--- src/rtl/sim_uart_receiver.sv ---
// rtl/sim_uart_receiver.sv - 8N1 UART receiver with receive FIFO and sticky error flags
module sim_uart_receiver #(
  parameter int ClockFrequency = 125_000_000,
  parameter int BaudRate       = 15_625_000,
  parameter int FifoDepth      = 16
) (
  input  logic       clk_i,
  input  logic       rst_i,
  input  logic       rx_i,
  output logic [7:0] data_o,
  output logic       valid_o,
  input  logic       ready_i,
  output logic       frame_err_o,
  output logic       overflow_o,
  input  logic       clear_i,
  output logic       busy_o
);

  localparam int ClksPerBit = ClockFrequency / BaudRate;
  localparam int TimerW     = $clog2(ClksPerBit);
  localparam int AddrW      = $clog2(FifoDepth);
  localparam int PtrW       = AddrW + 1;
  localparam logic [TimerW-1:0] HalfLoad = TimerW'(ClksPerBit / 2 - 1);
  localparam logic [TimerW-1:0] FullLoad = TimerW'(ClksPerBit - 1);

  generate
    if (ClksPerBit < 4) begin : g_bad_clks_per_bit
      $error("sim_uart_receiver: ClockFrequency/BaudRate must be at least 4");
    end
    if ((FifoDepth < 2) || ((FifoDepth & (FifoDepth - 1)) != 0)) begin : g_bad_fifo_depth
      $error("sim_uart_receiver: FifoDepth must be a power of two and at least 2");
    end
  endgenerate

  typedef enum logic [1:0] {IDLE, START, DATA, STOP} state_t;

  state_t            state, state_nxt;
  logic              rx_meta, rx_s;
  logic [1:0]        flush_sr;
  logic              armed;
  logic [TimerW-1:0] timer;
  logic [2:0]        bit_idx;
  logic [7:0]        shreg;
  logic              break_wait;
  logic              bit_tick;
  logic              push, frame_evt;

  logic [7:0]        mem [FifoDepth];
  logic [PtrW-1:0]   wr_ptr, rd_ptr;
  logic              empty, full, pop, wr_en, ovf_evt;

  assign bit_tick = (timer == '0);

  // Two-flop synchronizer; armed only once the flushed line has been seen idle high
  always_ff @(posedge clk_i or posedge rst_i) begin
    if (rst_i) begin
      rx_meta  <= 1'b1;
      rx_s     <= 1'b1;
      flush_sr <= 2'b00;
      armed    <= 1'b0;
    end else begin
      rx_meta  <= rx_i;
      rx_s     <= rx_meta;
      flush_sr <= {flush_sr[0], 1'b1};
      armed    <= armed | (flush_sr[1] & rx_s);
    end
  end

  // FSM state register
  always_ff @(posedge clk_i or posedge rst_i) begin
    if (rst_i) state <= IDLE;
    else       state <= state_nxt;
  end

  // FSM next-state logic
  always_comb begin
    state_nxt = state;
    case (state)
      IDLE:    if (armed && !rx_s) state_nxt = START;
      START:   if (bit_tick) state_nxt = rx_s ? IDLE : DATA;
      DATA:    if (bit_tick && bit_idx == 3'd7) state_nxt = STOP;
      STOP:    if (bit_tick && rx_s) state_nxt = IDLE;
      default: state_nxt = IDLE;
    endcase
  end

  // FSM outputs: push a good byte or flag a framing error exactly once per frame
  always_comb begin
    push      = 1'b0;
    frame_evt = 1'b0;
    busy_o    = (state != IDLE);
    if (state == STOP && bit_tick && !break_wait) begin
      push      = rx_s;
      frame_evt = !rx_s;
    end
  end

  // Bit timer, bit index, shift register and break-wait tracking
  always_ff @(posedge clk_i or posedge rst_i) begin
    if (rst_i) begin
      timer      <= '0;
      bit_idx    <= '0;
      shreg      <= '0;
      break_wait <= 1'b0;
    end else begin
      case (state)
        IDLE: begin
          break_wait <= 1'b0;
          if (armed && !rx_s) timer <= HalfLoad;
        end
        START: begin
          if (!bit_tick) timer <= timer - TimerW'(1);
          else if (!rx_s) begin
            timer   <= FullLoad;
            bit_idx <= 3'd0;
          end
        end
        DATA: begin
          if (!bit_tick) timer <= timer - TimerW'(1);
          else begin
            shreg[bit_idx] <= rx_s;
            timer          <= FullLoad;
            bit_idx        <= bit_idx + 3'd1;
          end
        end
        STOP: begin
          if (!bit_tick) timer <= timer - TimerW'(1);
          else if (!rx_s) break_wait <= 1'b1;
        end
        default: timer <= '0;
      endcase
    end
  end

  assign empty   = (wr_ptr == rd_ptr);
  assign full    = (wr_ptr[AddrW] != rd_ptr[AddrW]) &&
                   (wr_ptr[AddrW-1:0] == rd_ptr[AddrW-1:0]);
  assign valid_o = !empty;
  assign pop     = valid_o & ready_i;
  assign wr_en   = push & (!full | pop);
  assign ovf_evt = push & full & !pop;
  assign data_o  = valid_o ? mem[rd_ptr[AddrW-1:0]] : 8'h00;

  // FIFO storage; on full with a simultaneous pop the popped slot is reused
  always_ff @(posedge clk_i) begin
    if (wr_en) mem[wr_ptr[AddrW-1:0]] <= shreg;
  end

  // FIFO pointers with wrap bit
  always_ff @(posedge clk_i or posedge rst_i) begin
    if (rst_i) begin
      wr_ptr <= '0;
      rd_ptr <= '0;
    end else begin
      if (wr_en) wr_ptr <= wr_ptr + PtrW'(1);
      if (pop)   rd_ptr <= rd_ptr + PtrW'(1);
    end
  end

  // Sticky status flags; a new event beats a same-cycle clear
  always_ff @(posedge clk_i or posedge rst_i) begin
    if (rst_i) begin
      frame_err_o <= 1'b0;
      overflow_o  <= 1'b0;
    end else begin
      frame_err_o <= (frame_err_o & !clear_i) | frame_evt;
      overflow_o  <= (overflow_o & !clear_i) | ovf_evt;
    end
  end

endmodule
--- config.mk ---
export PLATFORM = asap7
export DESIGN_NAME = sim_uart_receiver
export DESIGN_NICKNAME = d
export VERILOG_FILES = /design/src/rtl/sim_uart_receiver.sv
export SDC_FILE = /design/constraint.sdc
export NUM_CORES = 1
export LEC_CHECK = 0
export ABC_AREA = 0
export BUFFER_PORTS_ARGS = -buffer_cell BUFx2_ASAP7_75t_R
export CAP_MARGIN = 20
export CORE_UTILIZATION = 37
export CORNER = TC
export CTS_CLUSTER_SIZE = 40
export DETAILED_ROUTE_END_ITERATION = 16
export GPL_TIMING_DRIVEN = 0
export PLACE_DENSITY = 0.51
export RECOVER_POWER = 100
export SLEW_MARGIN = 20
export SYNTH_ARGS = -nofsm -noshare
export SYNTH_HDL_FRONTEND = slang
export SYNTH_SLANG_ARGS = --single-unit
--- constraint.sdc ---
# times in ps, capacitances in fF
create_clock -name clk_i -period 760 [get_ports clk_i]
set_clock_uncertainty 5 [all_clocks]
set_input_delay 114 -clock clk_i [delete_from_list [all_inputs] [get_ports clk_i]]
set_output_delay 114 -clock clk_i [all_outputs]
set_load 2 [all_outputs]
==> results_dict.tcl, run 1 <==
set metrics [dict create \
    status "finished, final reports clean" \
    synth_area_leader_cell "DFFHQNx1" \
    postCtsHoldBufs 0 \
    rows 66 \
    clock-sinks 162 \
    fmaxAchievable_ghz 1.85 \
    synthCells 883 \
    vias 8291 \
    die_x_um 20.1 \
    io_pins 17 \
    wl_m2_um 1370 \
    fin_crit_ps 542 \
    yosys.area.top_type_share_pct 30.9 \
    synth_warnings 1 \
    drtIter0Drc 195 \
    ctsResizeCount 0 \
    wl_per_cell_um 2.76 \
    cp_data_arrival_time_ps 423 \
    h-tree-depth 4 \
    grt-ovfl-total 0 \
    tns_ps 0 \
    path_max_fanout 10 \
    routed_via_density 7.56 \
    port_buffers 16 \
    grt_util_all_layers_pct 9.13 \
    syn-cell-area_um2 121 \
    dr.pass1.iters 5 \
    drc 0 \
    cts_root_buffer "BUFx4" \
    p_leak_nw 119 \
    rsz0062_at_grt "false" \
    drt.antenna.violating_nets 0 \
    setup_viol 0 \
    hold_violations 0 \
    whs_ps 19.5 \
    slew_headroom_pct 45.0 \
    p_sw_mw 0.444 \
    ir_drop_uv 2560 \
    pwr-share-clk_pct 21.5 \
    cts_buffer_depth 2 \
    fin_crit_sh_pct 71.3 \
    combPwrFrac_pct 46.7 \
    cts_inserted_buffers 17 \
    diodes 0 \
    switching_share_pct 37.6 \
    cts_setup_buffers 0 \
    drive_gt1_share_pct 33.9 \
    slew_violations 0 \
    critPathRequiredTime_ps 641 \
    tightestPinTransition_ps 176 \
    cts.clk_slew.worst_paths_ps 17 \
    place.gp.congestion 0.584 \
    grt_pass1_wl_um 4390 \
    ys.flop_type "DFFHQNx1" \
    synth_seq_cells 162 \
    die_area_um2 402 \
    cts_tree "built" \
    die_y_um 20.1 \
    crit_type "reg -> out" \
    maxCapViolCount 0 \
    cp-start-kind "flop" \
    dr_wl_m3_um 1430 \
    start_util_pct 37.6 \
    p_per_area_mw_per_mm2 8900 \
    synth.top_cells.by_area "DFFHQNx1 31%, AOI21x1 13%, DFFASRHQNx1 11%" \
    hold_path_class "in -> reg" \
    drt_wl_total_um 3020 \
    synth.distinct_cells 38 \
    p_int_mw 0.739 \
    fin_nets 958 \
    grt_pass1_vias 7214 \
    core_um2 321 \
    grt_max_degree 20 \
    worstSkewPairLatency_ps 89 \
    hpwl_um 2180 \
    areaGrowthSynthToFinish_pct 10.1 \
    post_synth.cell_area_avg_um2 0.137 \
    critPathCaptureType "primary output" \
    p_seq_share_pct 31.8 \
    ys_async_sr_fraction_pct 21.0 \
    wl_m4_um 193 \
    ys_seq_area_share_pct 41.6 \
]
-- power by group through the flow --
stage                     registers [mW]  logic, mW  clock network (mW)
after floorplan                    0.380      0.452                   0
after global placement             0.385      0.553                   0
after detailed placement           0.384      0.553                   0
after CTS                          0.376      0.555               0.257
after global routing               0.379      0.576               0.264
final                              0.376      0.553               0.254
-- cells by family after synthesis --
family	count (synthesis)	share of synthesized area [%]
buffers and inverters	132	6.96
DFF	162	41.6
and+or+nand+nor	282	21.2
xor gates and xnor gates	16	2.15
AOI/OAI and AO/OA	290	28.1
other	1	0.0362
-- layout by cell type, fill, tap and decap left out, types with 2 or more instances in the layout --
cell type	count
BUFx24	3
DFFASRHQNx1	34
DFFHQNx1	128
INVx1	62
AO33x2	7
BUFx6f	3
AO221x1	4
AOI21x1	136
INVx3	5
XOR2x2	6
NOR2x1	15
BUFx2	75
NAND2x1	87
XNOR2x2	8
BUFx10	19
AND2x2	62
OA21x2	63
AND4x1	8
OA211x2	40
AO21x1	13
OAI21x1	15
OR2x2	13
AND5x1	6
BUFx4	5
TIEHIx1	35
OR4x1	11
XNOR2x1	2
AO211x2	8
OR3x1	24
BUFx3	5
OR5x1	2
BUFx4f	3
AND3x1	51
-- synthesized netlist by cell type, types with 2 or more instances --
| cell | number |
|---|---|
| OR3x1 | 24 |
| OR4x1 | 11 |
| NAND2x2 | 3 |
| AOI21x1 | 136 |
| AND2x2 | 62 |
| OAI21x1 | 15 |
| NOR2x1 | 15 |
| BUFx3 | 6 |
| XOR2x2 | 6 |
| DFFHQNx1 | 128 |
| AO221x1 | 4 |
| AND3x1 | 51 |
| XNOR2x1 | 2 |
| AND5x1 | 6 |
| AO211x2 | 8 |
| AND4x1 | 8 |
| OR5x1 | 2 |
| XNOR2x2 | 8 |
| INVx1 | 62 |
| OR2x2 | 13 |
| AO21x1 | 13 |
| BUFx6f | 4 |
| BUFx4 | 4 |
| OA21x2 | 63 |
| AO33x2 | 7 |
| DFFASRHQNx1 | 34 |
| BUFx2 | 54 |
| BUFx4f | 2 |
| OA211x2 | 40 |
| NAND2x1 | 84 |
-- final timing paths --
check | slack, ps | to | startpoint | depth (start not counted)
setup / recovery | 218 | data_o[3] | rd_ptr[0] | 9
hold / removal | 19 | rx_meta | rx_i | 1
setup reg to reg | 368 | mem[10][4] | wr_ptr[2] | 6
hold reg to reg | 42 | rx_s | rx_meta | 1
max in group asynchronous | 550 | rx_s | rst_i | 3
min in group asynchronous | 60 | rd_ptr[1] | rst_i | 2
-- registers in the layout, summed over array words and instances (netlist names), 2 cells and up --
register	flops
mem	128
shreg	8
wr_ptr	5
state	2
rd_ptr	5
timer	3
bit_idx	3
flush_sr	2
-- metrics by stage --
step | cells | utilization, % | total power [mW] | worst slack, ps | area, um^2
2_1_floorplan | 917 | - | 0.832 | 367 | 122
3_3_place_gp | 1065 | 39.6 | 0.938 | 318 | 127
3_5_place_dp | 1066 | 39.6 | 0.938 | 320 | 127
4_1_cts | 1097 | 41.5 | 1.19 | 224 | 133
5_1_grt | 1097 | 41.3 | 1.22 | 204 | 133
6_report | 1097 | 41.3 | 1.18 | 218 | 133
-- metal layers --
metal,up-vias,part of all wire [%],GRT usage (%)
M1,3138,-,-
M2,4826,45,23.2
M3,298,47,17.4
M4,29,6.4,2.61
M5,0,0.83,1.35
M6,0,0,0
M7,-,0,0
-- critical path, cell delays in order, from the launching register on --
cell	delay [ps]
DFFASRHQNx1	55
BUFx2	32
INVx1	15
BUFx2	38
BUFx2	50
NAND2x1	13
AO33x2	45
AO221x1	35
OA21x2	25
BUFx2	21
-- final cells by class --
cell class                 count  area (um^2)
tie                           35         1.53
buffer                        70         5.60
fill                        1618          189
clock buffer                  26         5.55
inverter                      62         2.71
timing repair buffer          17         1.24
tap                          132         3.85
clock inverter                 5        0.365
multi-input combinational    588         61.8
sequential                   162         50.2
(Power assumes the default switching activity.)
==> run 2, diff against run 1 <==
==> constraint.sdc (replaced) <==
# times in ps, capacitances in fF
create_clock -name clk_i -period 540 [get_ports clk_i]
set_clock_uncertainty 5 [all_clocks]
set_input_delay 81 -clock clk_i [delete_from_list [all_inputs] [get_ports clk_i]]
set_output_delay 81 -clock clk_i [all_outputs]
set_load 2 [all_outputs]
==> run 2 against run 1 <==
Critical path depth unchanged. Worst hold slack worse by 7.6 ps. Cell count up 0.27%. Design area up 0.16%. Global-route usage about the same. Sequential share of layout area down 0.062 points. Flip-flop and latch count unchanged. Non-clock buffer count up 3. First-iteration DRC count down 4.6%. Critical path type unchanged.
==> results_dict.tcl, run 2 (synthesis results as in run 1) <==
set metrics [dict create \
    reg2reg_from "wr_ptr[2]" \
    place.gp.congestion 0.584 \
    r2r_slack_ps 150 \
    dr.pass1.iters 5 \
    p_leak_nw 119 \
    hold_path.startpoint "clear_i" \
    fin_area_um2 133 \
    areaGrowthSynthToFinish_pct 10.3 \
    drt_wl_total_um 3020 \
    grt_pass1_wl_um 4400 \
    rows 66 \
    wl_per_cell_um 2.75 \
    maxCapViolCount 0 \
    cts_buffer_depth 2 \
    grt_util_all_layers_pct 9.14 \
    diodes 0 \
    worstSkewPairLatency_ps 90 \
    h-tree-depth 4 \
    clock-sinks 162 \
    fin_crit_sh_pct 93.6 \
    p_per_area_mw_per_mm2 12500 \
    vias 8226 \
    crit_type "reg -> out" \
    start_util_pct 37.6 \
    die_x_um 20.1 \
    io_pins 17 \
    fmaxAchievable_ghz 1.98 \
    critPathRequiredTime_ps 454 \
    final_common_cell "AOI21x1" \
    tns_ps 0 \
    drc 0 \
    cts_tree "built" \
    ir_drop_uv 3600 \
    drt.antenna.violating_nets 0 \
    slew_headroom_pct 44.6 \
    wl_m2_um 1360 \
    wl_m4_um 204 \
    drive_gt1_share_pct 34.1 \
    cts_inserted_buffers 17 \
    setup_viol 0 \
    fillCellCount 1615 \
    dr_wl_m3_um 1430 \
    reg2reg_depth 6 \
    hold_violations 0 \
    grt_pass1_vias 7218 \
    cts_root_buffer "BUFx4" \
    rsz0062_at_grt "false" \
    fin_crit_ps 506 \
    status "finished, final reports clean" \
    routed_via_density 7.48 \
    die_y_um 20.1 \
    largest_reg_flops 128 \
    cts_setup_buffers 0 \
    min_to "overflow_o" \
    total_power_mw 1.66 \
    cp-start-kind "flop" \
    port_buffers 16 \
    hpwl_um 2180 \
    hold_path_class "in -> reg" \
    path_max_fanout 10 \
    core_um2 321 \
    hold_depth 3 \
    grt_max_degree 20 \
    tightestPinTransition_ps 177 \
    grt-ovfl-total 0 \
    drtIter0Drc 186 \
    placed_cell_area_um2 127 \
    critPathCaptureType "primary output" \
    final_cell_mix "136 x AOI21x1, 128 x DFFHQNx1, 87 x NAND2x1" \
    r2r-end "mem[10][5]" \
    fin_nets 961 \
    die_area_um2 402 \
    cp_data_arrival_time_ps 420 \
    cts.clk_slew.worst_paths_ps 17 \
    slew_violations 0 \
    startpoint "rd_ptr[0]" \
]
## run 2: cell count changes in the layout (fill, tap and decap cells not counted)
cell | previous run | this run
BUFx2 | 75 | 78
## run 2: what timing repair did
action	in CTS	in global routing
endpoints found under the setup margin	0	0
hold buffers	3	0
hold endpoints to repair	3	0
resized for setup	0	0
## run 2: worst max-delay path: stages, from the launching register on
cell         delay, ps
DFFASRHQNx1         55
BUFx2               32
INVx1               15
BUFx2               38
BUFx2               50
NAND2x1             13
AO33x2              43
AO221x1             33
OA21x2              25
BUFx2               22
## run 2: area by class of cell
| class | instances | area, um^2 | area share, % |
|---|---|---|---|
| Clock inverter | 5 | 0.365 | 0.274 |
| Clock buffer | 26 | 5.55 | 4.17 |
| Tap cell | 132 | 3.85 | 2.89 |
| Buffer | 70 | 5.60 | 4.21 |
| Tie cell | 35 | 1.53 | 1.15 |
| Inverter | 62 | 2.71 | 2.04 |
| Timing Repair Buffer | 20 | 1.46 | 1.10 |
| Multi-Input combinational cell | 588 | 61.8 | 46.4 |
| Sequential cell | 162 | 50.2 | 37.7 |
## run 2: per-stage QoR
stage	setup slack [ps]	instances	util, %	hold slack [ps]
after floorplan	180	917	-	41.6
after global placement	131	1065	39.6	42.3
after detailed placement	133	1066	39.6	43.4
after CTS	36.8	1100	41.6	4.38
after global routing	17.3	1100	41.4	6.99
final	34.3	1100	41.4	11.9
## run 2: metal layers
metal	track usage, %	vias to the layer above	part of all wire [%]
M1	-	3144	-
M2	23.2	4745	45
M3	17.4	306	47
M4	2.60	31	6.8
M5	1.35	0	0.83
M6	0	0	0
M7	0	-	0
## run 2: worst max path at each step
| stage | endpoint | cells after the start |
|---|---|---|
| 3_3_place_gp | data_o[3] | 9 |
| 4_1_cts | data_o[3] | 9 |
| 6_report | data_o[7] | 9 |
| 5_1_grt | data_o[3] | 9 |
| 3_5_place_dp | data_o[3] | 9 |
| 2_1_floorplan | data_o[1] | 8 |
## run 2: where the power goes
group | internal (mW) | leakage (nW) | switching (mW)
logic | 0.344 | 77.3 | 0.434
registers | 0.478 | 33.2 | 0.0512
clock network | 0.218 | 8.76 | 0.139
total | 1.04 | 119 | 0.624
==> run 3, diff against run 2 <==
--- a/config.mk
+++ b/config.mk
@@ -15,6 +15,7 @@
 export GPL_TIMING_DRIVEN = 0
 export PLACE_DENSITY = 0.51
 export RECOVER_POWER = 100
+export SETUP_SLACK_MARGIN = 50.0
 export SLEW_MARGIN = 20
 export SYNTH_ARGS = -nofsm -noshare
 export SYNTH_HDL_FRONTEND = slang
--- a/constraint.sdc
+++ b/constraint.sdc
@@ -3,4 +3,4 @@
 set_clock_uncertainty 5 [all_clocks]
 set_input_delay 81 -clock clk_i [delete_from_list [all_inputs] [get_ports clk_i]]
 set_output_delay 81 -clock clk_i [all_outputs]
-set_load 2 [all_outputs]
+set_load 0.5 [all_outputs]
==> run 3 against run 2 <==
Clock-buffer cell count unchanged. Flip-flop and latch count unchanged. Core utilization increased by 0.073 points. Sequential power about the same. Sequential share of layout area decreased by 0.066 points. Critical path depth unchanged. Worst setup slack improved by 5.8 ps. Critical endpoint is now data_o[3]. Largest power group unchanged.
==> results_dict.tcl, run 3 (synthesis results as in run 1) <==
set metrics [dict create \
    p_seq_share_pct 31.9 \
    area.sequential_um2 50.2 \
    fillCellCount 1610 \
    critPathCaptureType "primary output" \
    path_max_fanout 10 \
    diodes 0 \
    maxCapViolCount 0 \
    grt_pass1_vias 7218 \
    slowest_stage "DFFASRHQNx1" \
    largest_reg_flops 128 \
    worstSkewPairLatency_ps 89 \
    cts.clk_slew.worst_paths_ps 17 \
    cp_data_arrival_time_ps 414 \
    fmaxAchievable_ghz 2.00 \
    hold_violations 0 \
    slew_headroom_pct 45.0 \
    grt_util_all_layers_pct 9.14 \
    grt-ovfl-total 0 \
    drt_wl_total_um 3020 \
    dp_cells 1066 \
    start_util_pct 37.6 \
    critPathMaxStageDelay_ps 55 \
    p_per_area_mw_per_mm2 12400 \
    hpwl_um 2180 \
    rsz0062_at_grt "false" \
    hold_path_class "in -> reg" \
    fin_area_um2 133 \
    layout.cells.non_filler 1100 \
    drt.antenna.violating_nets 0 \
    switching_share_pct 37.0 \
    crit_family "buffers and inverters" \
    ir_drop_uv 3610 \
    crit_type "reg -> out" \
    multi_input_area_um2 61.9 \
    fin_ws_ps 40.2 \
    p_leak_nw 120 \
    drive_gt1_share_pct 34.2 \
    core_um2 321 \
    pwr-share-clk_pct 21.6 \
    drtIter0Drc 182 \
    placed_cell_area_um2 127 \
    drc 0 \
    grt_max_degree 20 \
    tns_ps 0 \
    combPwrFrac_pct 46.5 \
    p_sw_mw 0.613 \
    fin_nets 961 \
    port_buffers 16 \
    cts_root_buffer "BUFx4" \
    vias 8310 \
    place_ws_ps 136 \
    worst_path_most_repeated_cell "BUFx2" \
    grt_pass1_wl_um 4400 \
    clock-sinks 162 \
    cts_tree "built" \
    final_cell_mix "136 x AOI21x1, 128 x DFFHQNx1, 87 x NAND2x1" \
    tightestPinTransition_ps 176 \
    wl_per_cell_um 2.75 \
    cp-start-kind "flop" \
    fin_crit_ps 500 \
    routed_via_density 7.55 \
    cts_buffer_depth 2 \
    io_pins 17 \
    path_cells "BUFx3, INVx1, BUFx2, BUFx2, NAND2x1, AO33x2, AO221x1, OA21x2, BUFx2" \
    h-tree-depth 4 \
    die_x_um 20.1 \
    cts_setup_buffers 0 \
    slew_violations 0 \
    rows 66 \
    place.gp.congestion 0.584 \
    p_int_mw 1.04 \
    critPathRequiredTime_ps 454 \
    crit_buf_inv 5 \
    final_common_cell "AOI21x1" \
    areaGrowthSynthToFinish_pct 10.5 \
    die_area_um2 402 \
    setup_viol 0 \
    status "finished, final reports clean" \
    die_y_um 20.1 \
    fin_crit_sh_pct 92.6 \
    dr.pass1.iters 4 \
    cts_inserted_buffers 17 \
]
[run 3: per-layer routing]
| metal | wire (um) | global-route usage, % | vias to the layer above |
|---|---|---|---|
| M4 | 188 | 2.60 | 27 |
| M2 | 1380 | 23.2 | 4822 |
| M3 | 1430 | 17.4 | 317 |
| M6 | 0 | 0 | 0 |
| M7 | 0 | 0 | - |
| M5 | 25 | 1.35 | 0 |
| M1 | - | - | 3144 |
[run 3: worst paths after layout]
path                                start    endpoint  slack, ps  depth (start not counted)
max in group asynchronous           rst_i        rx_s        362                          3
worst max-delay path            rd_ptr[0]   data_o[3]         40                          9
worst max register to register  wr_ptr[2]  mem[10][5]        151                          6
min in group asynchronous           rst_i   rd_ptr[3]         27                          2
worst min-delay path              clear_i  overflow_o         13                          3
worst min register to register    rx_meta        rx_s         42                          1
[run 3: tightest hold or removal path, cell delays in order]
cell,delay [ps]
BUFx2,13
BUFx2,18
OAI22x1,9
[run 3: per-stage QoR]
| stage | util, % | hold slack, ps | total power, mW |
|---|---|---|---|
| after floorplan | - | 41.6 | 1.16 |
| after global placement | 39.6 | 42.3 | 1.31 |
| after detailed placement | 39.6 | 43.4 | 1.31 |
| after CTS | 41.6 | 4.38 | 1.66 |
| after global routing | 41.5 | 6.99 | 1.71 |
| final | 41.5 | 13.2 | 1.66 |
[run 3: layout make-up]
cell class | instances | area share, %
Multi-Input combinational cell | 588 | 46.4
Tie cell | 35 | 1.15
Timing Repair Buffer | 20 | 1.09
Clock buffer | 26 | 4.17
Inverter | 62 | 2.03
Tap cell | 132 | 2.89
Clock inverter | 5 | 0.273
Sequential cell | 162 | 37.7
Buffer | 70 | 4.33
[run 3: power by group through the flow]
stage	sequential (mW)	combinational, mW	clock (mW)
after detailed placement	0.541	0.765	0
after global placement	0.541	0.764	0
after global routing	0.534	0.802	0.371
after CTS	0.530	0.768	0.362
after floorplan	0.535	0.622	0
final	0.529	0.770	0.358
[run 3: timing repair]
action	in CTS	in global routing
resized for setup	3	10
gates cloned	0	0
hold endpoints to repair	3	0
endpoints found under the setup margin	7	7
hold buffers	3	0
